===== src/rtl/pc_branch_ctrl_pkg.sv =====
// Shared types and constants for the PC / branch controller.
// HALT exists only when BRANCH_ALIGN_CHECK_EN is defined.
package pc_branch_ctrl_pkg;

    localparam int PC_W = 12;
    localparam logic [PC_W-1:0] RESET_PC_DEF = 12'h000;
    localparam logic [7:0] TAKEN_MAX = 8'hFF;

    typedef enum logic [1:0] {
        S_RUN     = 2'd0,
        S_RESOLVE = 2'd1,
        S_FLUSH   = 2'd2
`ifdef BRANCH_ALIGN_CHECK_EN
        ,
        S_HALT    = 2'd3
`endif
    } state_t;

endpackage


===== src/rtl/pc_next_mux.sv =====
// Next-PC 2:1 mux: 0 selects the sequential PC, 1 the branch target.
module pc_next_mux
    import pc_branch_ctrl_pkg::*;
(
    input  logic [PC_W-1:0] seq_pc,
    input  logic [PC_W-1:0] target,
    input  logic            select,
    output logic [PC_W-1:0] next_pc
);

    assign next_pc = select ? target : seq_pc;

endmodule


===== src/rtl/pc_branch_ctrl.sv =====
// PC register with a RUN/RESOLVE/FLUSH branch FSM and taken counter.
// Optional BRANCH_ALIGN_CHECK_EN halts on misaligned taken targets.
module pc_branch_ctrl
    import pc_branch_ctrl_pkg::*;
#(
    parameter logic [PC_W-1:0] RESET_PC = RESET_PC_DEF,
    parameter int              PC_STEP  = 4
) (
    input  logic            clk,
    input  logic            reset,
    input  logic            Stall,
    input  logic            Branch,
    input  logic            BrCond,
    input  logic [PC_W-1:0] AddALUOut,
    output logic [PC_W-1:0] PC,
    output logic            Select,
    output logic            Flush,
    output logic            FetchValid,
    output logic [7:0]      TakenCount
`ifdef BRANCH_ALIGN_CHECK_EN
    ,
    output logic            MisalignErr
`endif
);

    state_t          state, state_d;
    logic [PC_W-1:0] seq_pc;
    logic [PC_W-1:0] mux_pc;
    logic            load_pc;
    logic            taken;
    logic            misalign;

    assign seq_pc = PC + PC_W'(PC_STEP);
    assign taken  = (state == S_RESOLVE) && BrCond && !Stall;

`ifdef BRANCH_ALIGN_CHECK_EN
    assign misalign = taken && (AddALUOut[1:0] != 2'b00);
`else
    assign misalign = 1'b0;
`endif

    pc_next_mux u_mux (
        .seq_pc  (seq_pc),
        .target  (AddALUOut),
        .select  (Select),
        .next_pc (mux_pc)
    );

    always_comb begin
        state_d    = state;
        Select     = 1'b0;
        Flush      = 1'b0;
        FetchValid = 1'b0;
        load_pc    = 1'b0;
        unique case (state)
            S_RUN: begin
                FetchValid = 1'b1;
                if (!Stall) begin
                    load_pc = 1'b1;
                    state_d = Branch ? S_RESOLVE : S_RUN;
                end
            end
            S_RESOLVE: begin
                FetchValid = 1'b1;
                if (!Stall) begin
                    if (misalign) begin
                        Flush = 1'b1;
`ifdef BRANCH_ALIGN_CHECK_EN
                        state_d = S_HALT;
`endif
                    end else if (BrCond) begin
                        Select  = 1'b1;
                        Flush   = 1'b1;
                        load_pc = 1'b1;
                        state_d = S_FLUSH;
                    end else begin
                        load_pc = 1'b1;
                        state_d = S_RUN;
                    end
                end
            end
            S_FLUSH: begin
                if (!Stall) state_d = S_RUN;
            end
`ifdef BRANCH_ALIGN_CHECK_EN
            S_HALT: begin
                state_d = S_HALT;
            end
`endif
            default: state_d = S_RUN;
        endcase
    end

    always_ff @(posedge clk) begin
        if (reset) begin
            state      <= S_RUN;
            PC         <= RESET_PC;
            TakenCount <= 8'h00;
        end else begin
            state <= state_d;
            if (load_pc) PC <= mux_pc;
            if (Select && TakenCount != TAKEN_MAX)
                TakenCount <= TakenCount + 8'h01;
        end
    end

`ifdef BRANCH_ALIGN_CHECK_EN
    // Sticky until reset; HALT keeps the bad target from ever loading.
    always_ff @(posedge clk) begin
        if (reset)         MisalignErr <= 1'b0;
        else if (misalign) MisalignErr <= 1'b1;
    end
`endif

endmodule


===== config.mk =====
export PLATFORM = asap7
export DESIGN_NAME = pc_branch_ctrl
export DESIGN_NICKNAME = d
export VERILOG_FILES = /design/src/rtl/pc_branch_ctrl_pkg.sv /design/src/rtl/pc_next_mux.sv /design/src/rtl/pc_branch_ctrl.sv
export SDC_FILE = /design/constraint.sdc
export NUM_CORES = 1
export LEC_CHECK = 0
export BUFFER_PORTS_ARGS = -buffer_cell BUFx4_ASAP7_75t_R
export CAP_MARGIN = 20
export CORE_MARGIN = 1.2
export CORE_UTILIZATION = 49
export CORNER = BC
export DETAILED_ROUTE_END_ITERATION = 8
export PLACE_DENSITY = 0.75
export SLEW_MARGIN = 20
export SYNTH_ARGS = -nofsm -noshare
export SYNTH_HDL_FRONTEND = slang
export SYNTH_SLANG_ARGS = --single-unit

===== constraint.sdc =====
# times in ps, capacitances in fF
create_clock -name clk -period 339 [get_ports clk]
set_input_delay 67.8 -clock clk [delete_from_list [all_inputs] [get_ports clk]]
set_output_delay 67.8 -clock clk [all_outputs]
set_load 2 [all_outputs]

==> results of run 1 <==
-- power by group through the flow --
stage | combinational (mW) | sequential, mW | clock (mW)
floorplan | 0.0194 | 0.107 | 0
global placement | 0.0302 | 0.107 | 0
detailed placement | 0.0304 | 0.108 | 0
CTS | 0.0305 | 0.104 | 0.0470
global route | 0.0319 | 0.104 | 0.0495
finish | 0.0303 | 0.104 | 0.0466
-- routing by layer --
layer  routed length, um  share of wire, %  vias up  track usage, %
M5                    18               4.8        0            2.76
M3                   170                45       91            12.9
M2                   149                39      779            14.5
M7                     0                 0        -               0
M6                     0                 0        0               0
M4                    39                10       22            2.94
M1                     -                 -      612               -
-- cells in the mapped netlist, types with 6 or more instances --
master	number
AO21x1	14
AND3x1	8
OA211x2	7
DFFHQNx1	22
INVx1	28
OA21x2	6
-- cell families (layout without fill, tap and decap cells) --
family | after synthesis | in the layout
compound gates | 48 | 48
simple gates | 45 | 45
buf+inv | 36 | 72
flops | 22 | 22
-- worst register-to-register path, stage by stage (launching register included) --
cell      delay (ps)
DFFHQNx1          53
OR4x1             39
OR4x2             44
OR5x1             34
OA211x2           26
-- per-stage QoR --
| stage | instance area (um2) | std cells | utilization (%) | setup WS, ps |
|---|---|---|---|---|
| floorplan | 18.5 | 151 | - | 87.2 |
| global placement | 23.2 | 227 | 64.6 | 64.9 |
| detailed placement | 23.2 | 227 | 64.6 | 61.7 |
| CTS | 23.5 | 231 | 65.4 | 52.6 |
| global route | 23.5 | 231 | 65.4 | 44.3 |
| finish | 23.5 | 231 | 65.4 | 52.8 |
-- layout by cell type, fill, tap and decap left out, drive strengths merged, types with 6 or more instances in the layout --
master and instances:
OA211 7, INV 30, AND3 8, DFFHQN 22
OA21 6, OR4 6, AO21 14, OR3 7
BUF 42
-- final timing paths --
| kind | end | slack, ps | cells after the start |
|---|---|---|---|
| setup reg to reg | PC[11]$_SDFFE_PP0P_ | 146 | 4 |
| hold / removal | TakenCount[4]$_SDFFE_PP0P_ | 45 | 1 |
| setup / recovery | Flush | 53 | 4 |
| hold reg to reg | TakenCount[4]$_SDFFE_PP0P_ | 45 | 1 |
-- state kept, by name, summed over array words and instances, names as in the netlist --
signal	flops
state	2
PC	12
TakenCount	8
-- area by class of cell --
cell class / instances / share of cell area [%]
tap: 44 / 5.46
clock inverter: 1 / 0.310
timing repair buffer: 39 / 16.9
inverter: 29 / 5.46
clock buffer: 3 / 0.931
multi-input combinational: 93 / 43.6
sequential: 22 / 27.3
==> results.toml, run 1 <==
[clock_network]
ctsHtreeMaxLevel = 1
clk_pin_slew_ps = 30
clkSinkCount = 22
cts_tree = "done"
cts_setup_buffers = 0
cts_resized = 0
holdBufCountCts = 0
root_buffer = "BUFx2"
cts_buffers = 3
insertion_delay_ps = 36
clock_path_buffers = 2

[sta]
hold_violations = 0
rsz0062_at_grt = "false"
hold_slack_ps = 45.3
setup_viol = 0
finClkSkew_ps = 2.65
fin_tns_setup_ps = 0
worst_pin_slew_ps = 75.9
fin_crit_sh_pct = 84.4
drv_slew = 0
slew_headroom_pct = 76.3
period_minus_slack_ps = 286
clock.fmax_ghz = 3.49

[drt]
wl_per_cell_um = 1.64
initialDrtViolationCount = 8
ant_nets = 0
viasPerCell = 6.51
first_pass_iters = 3
via_count = 1504
drc = 0
routed_wl_um = 378

[layout]
multi_input_area_um2 = 10.2
nFillCells = 194
post_route_cells_drive_above_1_share_pct = 35.8
seqCellArea_um2 = 6.42
area_growth_pct = 27.1
final_nets = 205
antennaDiodeCount = 0

[yosys]
synth_xor_xnor_area_share_pct = 0
ys_seq_area_share_pct = 34.7
synth.avg_cell_area_um2 = 0.122
synthSimpleGateAreaFrac_pct = 23.6
synth.distinct_cells = 26
yosys_warnings = 1
synth_area_leaders = "DFFHQNx1, AO21x1, INVx1"
syn-instance-count = 151
synth-seq-cells = 22
synth_compound_area_share_pct = 31.9
async_reset_ff_share_pct = 0
syn-num-nets = 168
synth_comb_area_leader = "compound AO/OA/AOI/OAI gates"
syn-cell-area_um2 = 18.5
ys.flop_type = "DFFHQNx1"
yosysTopAreaCell = "DFFHQNx1"
synth_top_area_share_pct = 34.7
synthAdderAreaFrac_pct = 0

[floorplanning]
dieArea_um2 = 73.0
die_h_um = 8.54
start_util_pct = 51.5
pin_count = 40
row_count = 22
coreArea_um2 = 35.9
die_x_um = 8.54

[worst_setup_path]
crit_path_end_kind = "primary output"
cp_slowest_stage_delay_ps = 57
required_ps = 271
path_buf_inv = 3
path_class = "flip-flop to primary output"
cp_max_fo = 12
rr_startpoint = "PC[2]$_SDFFE_PP0P_"
critPathSlowestCell = "OR4x1"
critical_path.top_delay_family = "buffers and inverters"
startpoint_type = "flip-flop"
cp.arrival_ps = 218
path_cells = "INVx1 -> OR4x1 -> INVx2 -> BUFx4"
crit_path_start = "state[1]$_SDFFE_PP0P_"

[pwr]
finalPower_mw = 0.181
switching_power_mw = 0.0499
p_leak_nw = 14.3
seqPwrFrac_pct = 57.4
power.share.switching_pct = 27.6
internal-power_mw = 0.131
power_frac_clock_pct = 25.8
peakVddDrop_mv = 2.24
powerDensity_mw_per_mm2 = 7680
p_comb_share_pct = 16.8

[placed_design]
place.gp.congestion = 0.505
port_buffers = 39
hpwl_um = 299

[grt]
grt_max_degree = 14
gr-total-overflow = 0
grt_pass1_wl_um = 625
grt_pass1_vias = 1462
track_usage_pct = 6.74

[flow_run]
max_cap_viol_count = 0

[worst_hold_path]
hp-start = "TakenCount[4]$_SDFFE_PP0P_"
min_path_type = "flip-flop to flip-flop"

[run_status]
status = "finished clean"
(Power assumes the default switching activity.)
==> run 2: changes to the inputs <==
CORE_UTILIZATION = 47   (was 49)
clock period = 261 ps   (was 339 ps; I/O delays follow)
==> run 2 against run 1 <==
Global-route usage hardly changed. Via count is 1.9% higher. Sequential share of layout area is 0.10 points lower. Combinational power is 31% higher. Die area is 3.0% higher. Flip-flop and latch count stayed put. Wire length is 5.3% higher. Clock-buffer cell count stayed put. Utilization is 1.5 points lower. Worst setup slack worse by 25 ps. Power is 30% higher. Final cell count is 0.43% higher.
==> results.toml, run 2 (synthesized netlist as in run 1, its figures left out) <==
[layout]
final_nets = 206
layout_commonest_cell = "BUFx4"
largest_register_ffs = 12
multi_input_area_um2 = 10.2
antennaDiodeCount = 0
seqCellArea_um2 = 6.42
top_regs = "PC (12), TakenCount (8), state (2)"
instances_no_fill = 232
post_route_cells_drive_above_1_share_pct = 36.2
nFillCells = 211
layout_common_cells = "BUFx4, INVx1, DFFHQNx1"
area_growth_pct = 27.6
largest-register = "PC"

[sta]
rsz0062_at_grt = "false"
worst_pin_slew_ps = 77.8
fin_crit_sh_pct = 89.4
hold_violations = 0
fin_tns_setup_ps = 0
period_minus_slack_ps = 233
drv_slew = 0
setup_viol = 0
finClkSkew_ps = 3.41
clock.fmax_ghz = 4.28
slew_headroom_pct = 75.7

[grt]
grt_max_degree = 14
track_usage_pct = 6.75
grt_pass1_wl_um = 670
gr-total-overflow = 0
grt_pass1_vias = 1440

[clock_network]
root_buffer = "BUFx2"
insertion_delay_ps = 36
cts_setup_buffers = 0
clk_pin_slew_ps = 29
cts_buffers = 3
holdBufCountCts = 0
clock_path_buffers = 2
cts_tree = "done"
clkSinkCount = 22
ctsHtreeMaxLevel = 1
cts_resized = 0

[drt]
initialDrtViolationCount = 14
viasPerCell = 6.60
wl_m2_um = 153
route.m4.wl_um = 44
first_pass_iters = 2
routed_wl_um = 398
wl_per_cell_um = 1.72
via_count = 1532
ant_nets = 0
dr_wl_m3_um = 183
drc = 0

[worst_setup_path]
crit_path_end_kind = "primary output"
cp_max_fo = 7
required_ps = 209
critPathSlowestCell = "DFFHQNx1"
r2r_slack_ps = 66
cp_slowest_stage_delay_ps = 56
startpoint_type = "flip-flop"
cp.arrival_ps = 181
path_class = "flip-flop to primary output"
path_cells = "INVx1 -> OR4x1 -> INVx2 -> BUFx4"

[placed_design]
hpwl_um = 315
place.gp.congestion = 0.505
port_buffers = 39
dp_cells = 228

[flow_run]
max_cap_viol_count = 0

[floorplanning]
die_h_um = 8.67
coreArea_um2 = 36.9
dieArea_um2 = 75.2
pin_count = 40
row_count = 22
start_util_pct = 50.1
die_x_um = 8.67

[worst_hold_path]
min_path_type = "input port to flip-flop"

[pwr]
peakVddDrop_mv = 2.96
p_leak_nw = 14.5
powerDensity_mw_per_mm2 = 9940

[run_status]
status = "finished clean"
==> run 2: routing by layer <==
layer / track usage (%) / vias up / part of all wire [%]
M5: 2.46 / 0 / 4.3
M6: 0 / 0 / 0
M1: - / 614 / -
M4: 2.79 / 24 / 11
M7: 0 / - / 0
M3: 12.6 / 98 / 46
M2: 15.1 / 796 / 38
==> run 2: path summary, 6_finish.rpt <==
| path | depth (start not counted) | start | end |
|---|---|---|---|
| max | 4 | state[1]$_SDFFE_PP0P_ | Flush |
| min | 2 | reset | TakenCount[7]$_SDFFE_PP0P_ |
| max reg2reg | 4 | PC[2]$_SDFFE_PP0P_ | PC[11]$_SDFFE_PP0P_ |
| min reg2reg | 1 | TakenCount[4]$_SDFFE_PP0P_ | TakenCount[4]$_SDFFE_PP0P_ |
==> run 2: through the flow <==
step	area (um2)	util, %	total power, mW	hold slack [ps]	setup WS, ps
global route	23.6	64.0	0.241	31.9	17.8
CTS	23.6	64.0	0.236	32.7	26.8
finish	23.6	64.0	0.234	32.7	27.5
floorplan	18.5	-	0.164	41.2	40.4
detailed placement	23.3	63.2	0.179	43.0	52.3
global placement	23.3	63.2	0.179	42.8	53.7
==> run 2: power breakdown <==
part           total [mW]  switching (mW)  internal [mW]
registers           0.135         0.00405          0.131
logic              0.0397          0.0184         0.0213
clock network      0.0601          0.0421         0.0180
total               0.234          0.0646          0.170
==> run 2: cell type report <==
class / instances / share of cell area, %
clock buffer: 3 / 0.927
clock inverter: 1 / 0.309
inverter: 29 / 5.44
multi-input combinational: 93 / 43.4
sequential: 22 / 27.2
tap: 44 / 5.44
timing repair buffer: 40 / 17.2
==> run 2: critical path, delay by kind of cell, from the launching register on <==
kind | cells | cell delay, ps
DFF | 1 | 56
and+or+nand+nor | 1 | 33
buffers and inverters | 3 | 55
==> run 3: changes to the inputs <==
CORE_UTILIZATION = 49   (was 47)
clock period = 225 ps   (was 261 ps; I/O delays follow)
==> run 3 against run 2 <==
Register-to-register slack got worse by 34 ps. Combinational power rose by 21%. Critical path type unchanged. Final area rose by 1.2%. Sequential share of layout area fell by 0.25 points. Via count fell by 0.59%. Power rose by 17%. Final cell count rose by 1.3%. Highest routed layer unchanged. Die area fell by 3.0%. Largest power group unchanged. Hold slack got worse by 7.3 ps. Critical path depth did not move. Clock power rose by 18%. Utilization rose by 2.5 points.
==> results.toml, run 3 (synthesized netlist as in run 1, its figures left out) <==
[placed_design]
hpwl_um = 305
port_buffers = 39
dp_cells = 229
dp_slack_ps = 23.4
place.gp.congestion = 0.504

[drt]
wl_per_cell_um = 1.62
ant_nets = 0
viasPerCell = 6.48
first_pass_iters = 2
via_count = 1523
route.m4.wl_um = 42
initialDrtViolationCount = 4
dr_wl_m3_um = 165
drc = 0
wl_m2_um = 148
routed_wl_um = 381

[clock_network]
clk_pin_slew_ps = 30
cts_tree = "done"
cts_buffers = 3
clkSinkCount = 22
root_buffer = "BUFx2"
insertion_delay_ps = 36
ctsHtreeMaxLevel = 1
clock_path_buffers = 2

[sta]
finClkSkew_ps = 2.73
slew_headroom_pct = 75.9
period_minus_slack_ps = 215
hold_violations = 0
setup_viol = 0
fin_tns_setup_ps = 0
worst_slack_ps = 9.89
clock.fmax_ghz = 4.65
rsz0062_at_grt = "false"
worst_pin_slew_ps = 77.1
fin_crit_sh_pct = 95.6
drv_slew = 0
hold_slack_ps = 25.5

[grt]
grt_pass1_wl_um = 647
grt_pass1_vias = 1479
gr-total-overflow = 0
track_usage_pct = 7.03
grt_max_degree = 14

[worst_setup_path]
path_class = "flip-flop to primary output"
cp_slowest_stage_delay_ps = 49
crit_path_end_kind = "primary output"
critPathSlowestCell = "DFFHQNx2"
required_ps = 180
cp_max_fo = 5
cp.arrival_ps = 170
path_cells = "INVx1 -> OR4x1 -> INVx2 -> BUFx4"
startpoint_type = "flip-flop"

[layout]
post_route_cells_drive_above_1_share_pct = 37.7
final_util_pct = 66.4
final_nets = 209
layout_commonest_cell = "BUFx4"
top_regs = "PC (12), TakenCount (8), state (2)"
layout_common_cells = "BUFx4, INVx1, DFFHQNx1"
largest_register_ffs = 12
area_growth_pct = 29.1
instances_no_fill = 235
largest-register = "PC"
antennaDiodeCount = 0

[floorplanning]
die_h_um = 8.54
die_x_um = 8.54
pin_count = 40
start_util_pct = 51.5
dieArea_um2 = 73.0
coreArea_um2 = 35.9
row_count = 22

[pwr]
p_leak_nw = 14.9
peakVddDrop_mv = 3.62
powerDensity_mw_per_mm2 = 11500

[flow_run]
max_cap_viol_count = 0

[worst_hold_path]
min_path_type = "input port to flip-flop"

[run_status]
status = "finished clean"
[run 3: changes by cell type in the layout (fill, tap and decap cells not counted)]
| cell | delta |
|---|---|
| DFFHQNx1 | -1 |
| BUFx3 | +3 |
| DFFHQNx2 | +1 |
[run 3: path summary, 6_finish.rpt]
kind                         startpoint                         end  slack [ps]  depth (start not counted)
max reg2reg          PC[3]$_SDFFE_PP0P_         PC[11]$_SDFFE_PP0P_          32                          4
min reg2reg  TakenCount[4]$_SDFFE_PP0P_  TakenCount[4]$_SDFFE_PP0P_          45                          1
max               state[1]$_SDFFE_PP0P_                      Select          10                          4
min                               reset  TakenCount[7]$_SDFFE_PP0P_          25                          2
[run 3: worst max-delay path, delay by kind of cell (launching register included)]
| kind | cells | cell delay, ps |
|---|---|---|
| buffers and inverters | 3 | 51 |
| flip-flops | 1 | 49 |
| AND/OR/NAND/NOR | 1 | 32 |
[run 3: layout make-up]
class,count,area (um2)
Clock buffer,3,0.219
Clock inverter,1,0.0729
Fill cell,198,12.1
Inverter,29,1.28
Multi-Input combinational cell,93,10.2
Sequential cell,22,6.43
Tap cell,44,1.28
Timing Repair Buffer,43,4.33
[run 3: routing by layer]
layer	part of all wire, %	vias to the layer above	global-route usage, %
M1	-	620	-
M2	39	791	16.0
M3	43	87	12.4
M4	11	25	3.29
M5	6.3	0	2.94
M6	0	0	0
M7	0	-	0
[run 3: timing repair]
action,4_1_cts,5_1_grt
gates resized for setup,1,0
endpoints found under the setup margin,2,2
gates cloned,0,0
setup buffers,0,2
hold buffers,0,0
[run 3: report_power, final]
part           internal, mW  total, mW  switching (mW)
combinational        0.0257     0.0479          0.0222
sequential            0.151      0.155         0.00391
clock                0.0209     0.0707          0.0499
[run 3: per-stage QoR]
| step | power, mW | instance area (um2) |
|---|---|---|
| floorplan | 0.190 | 18.5 |
| global placement | 0.209 | 23.4 |
| detailed placement | 0.209 | 23.4 |
| CTS | 0.274 | 23.7 |
| global route | 0.281 | 23.9 |
| finish | 0.274 | 23.9 |
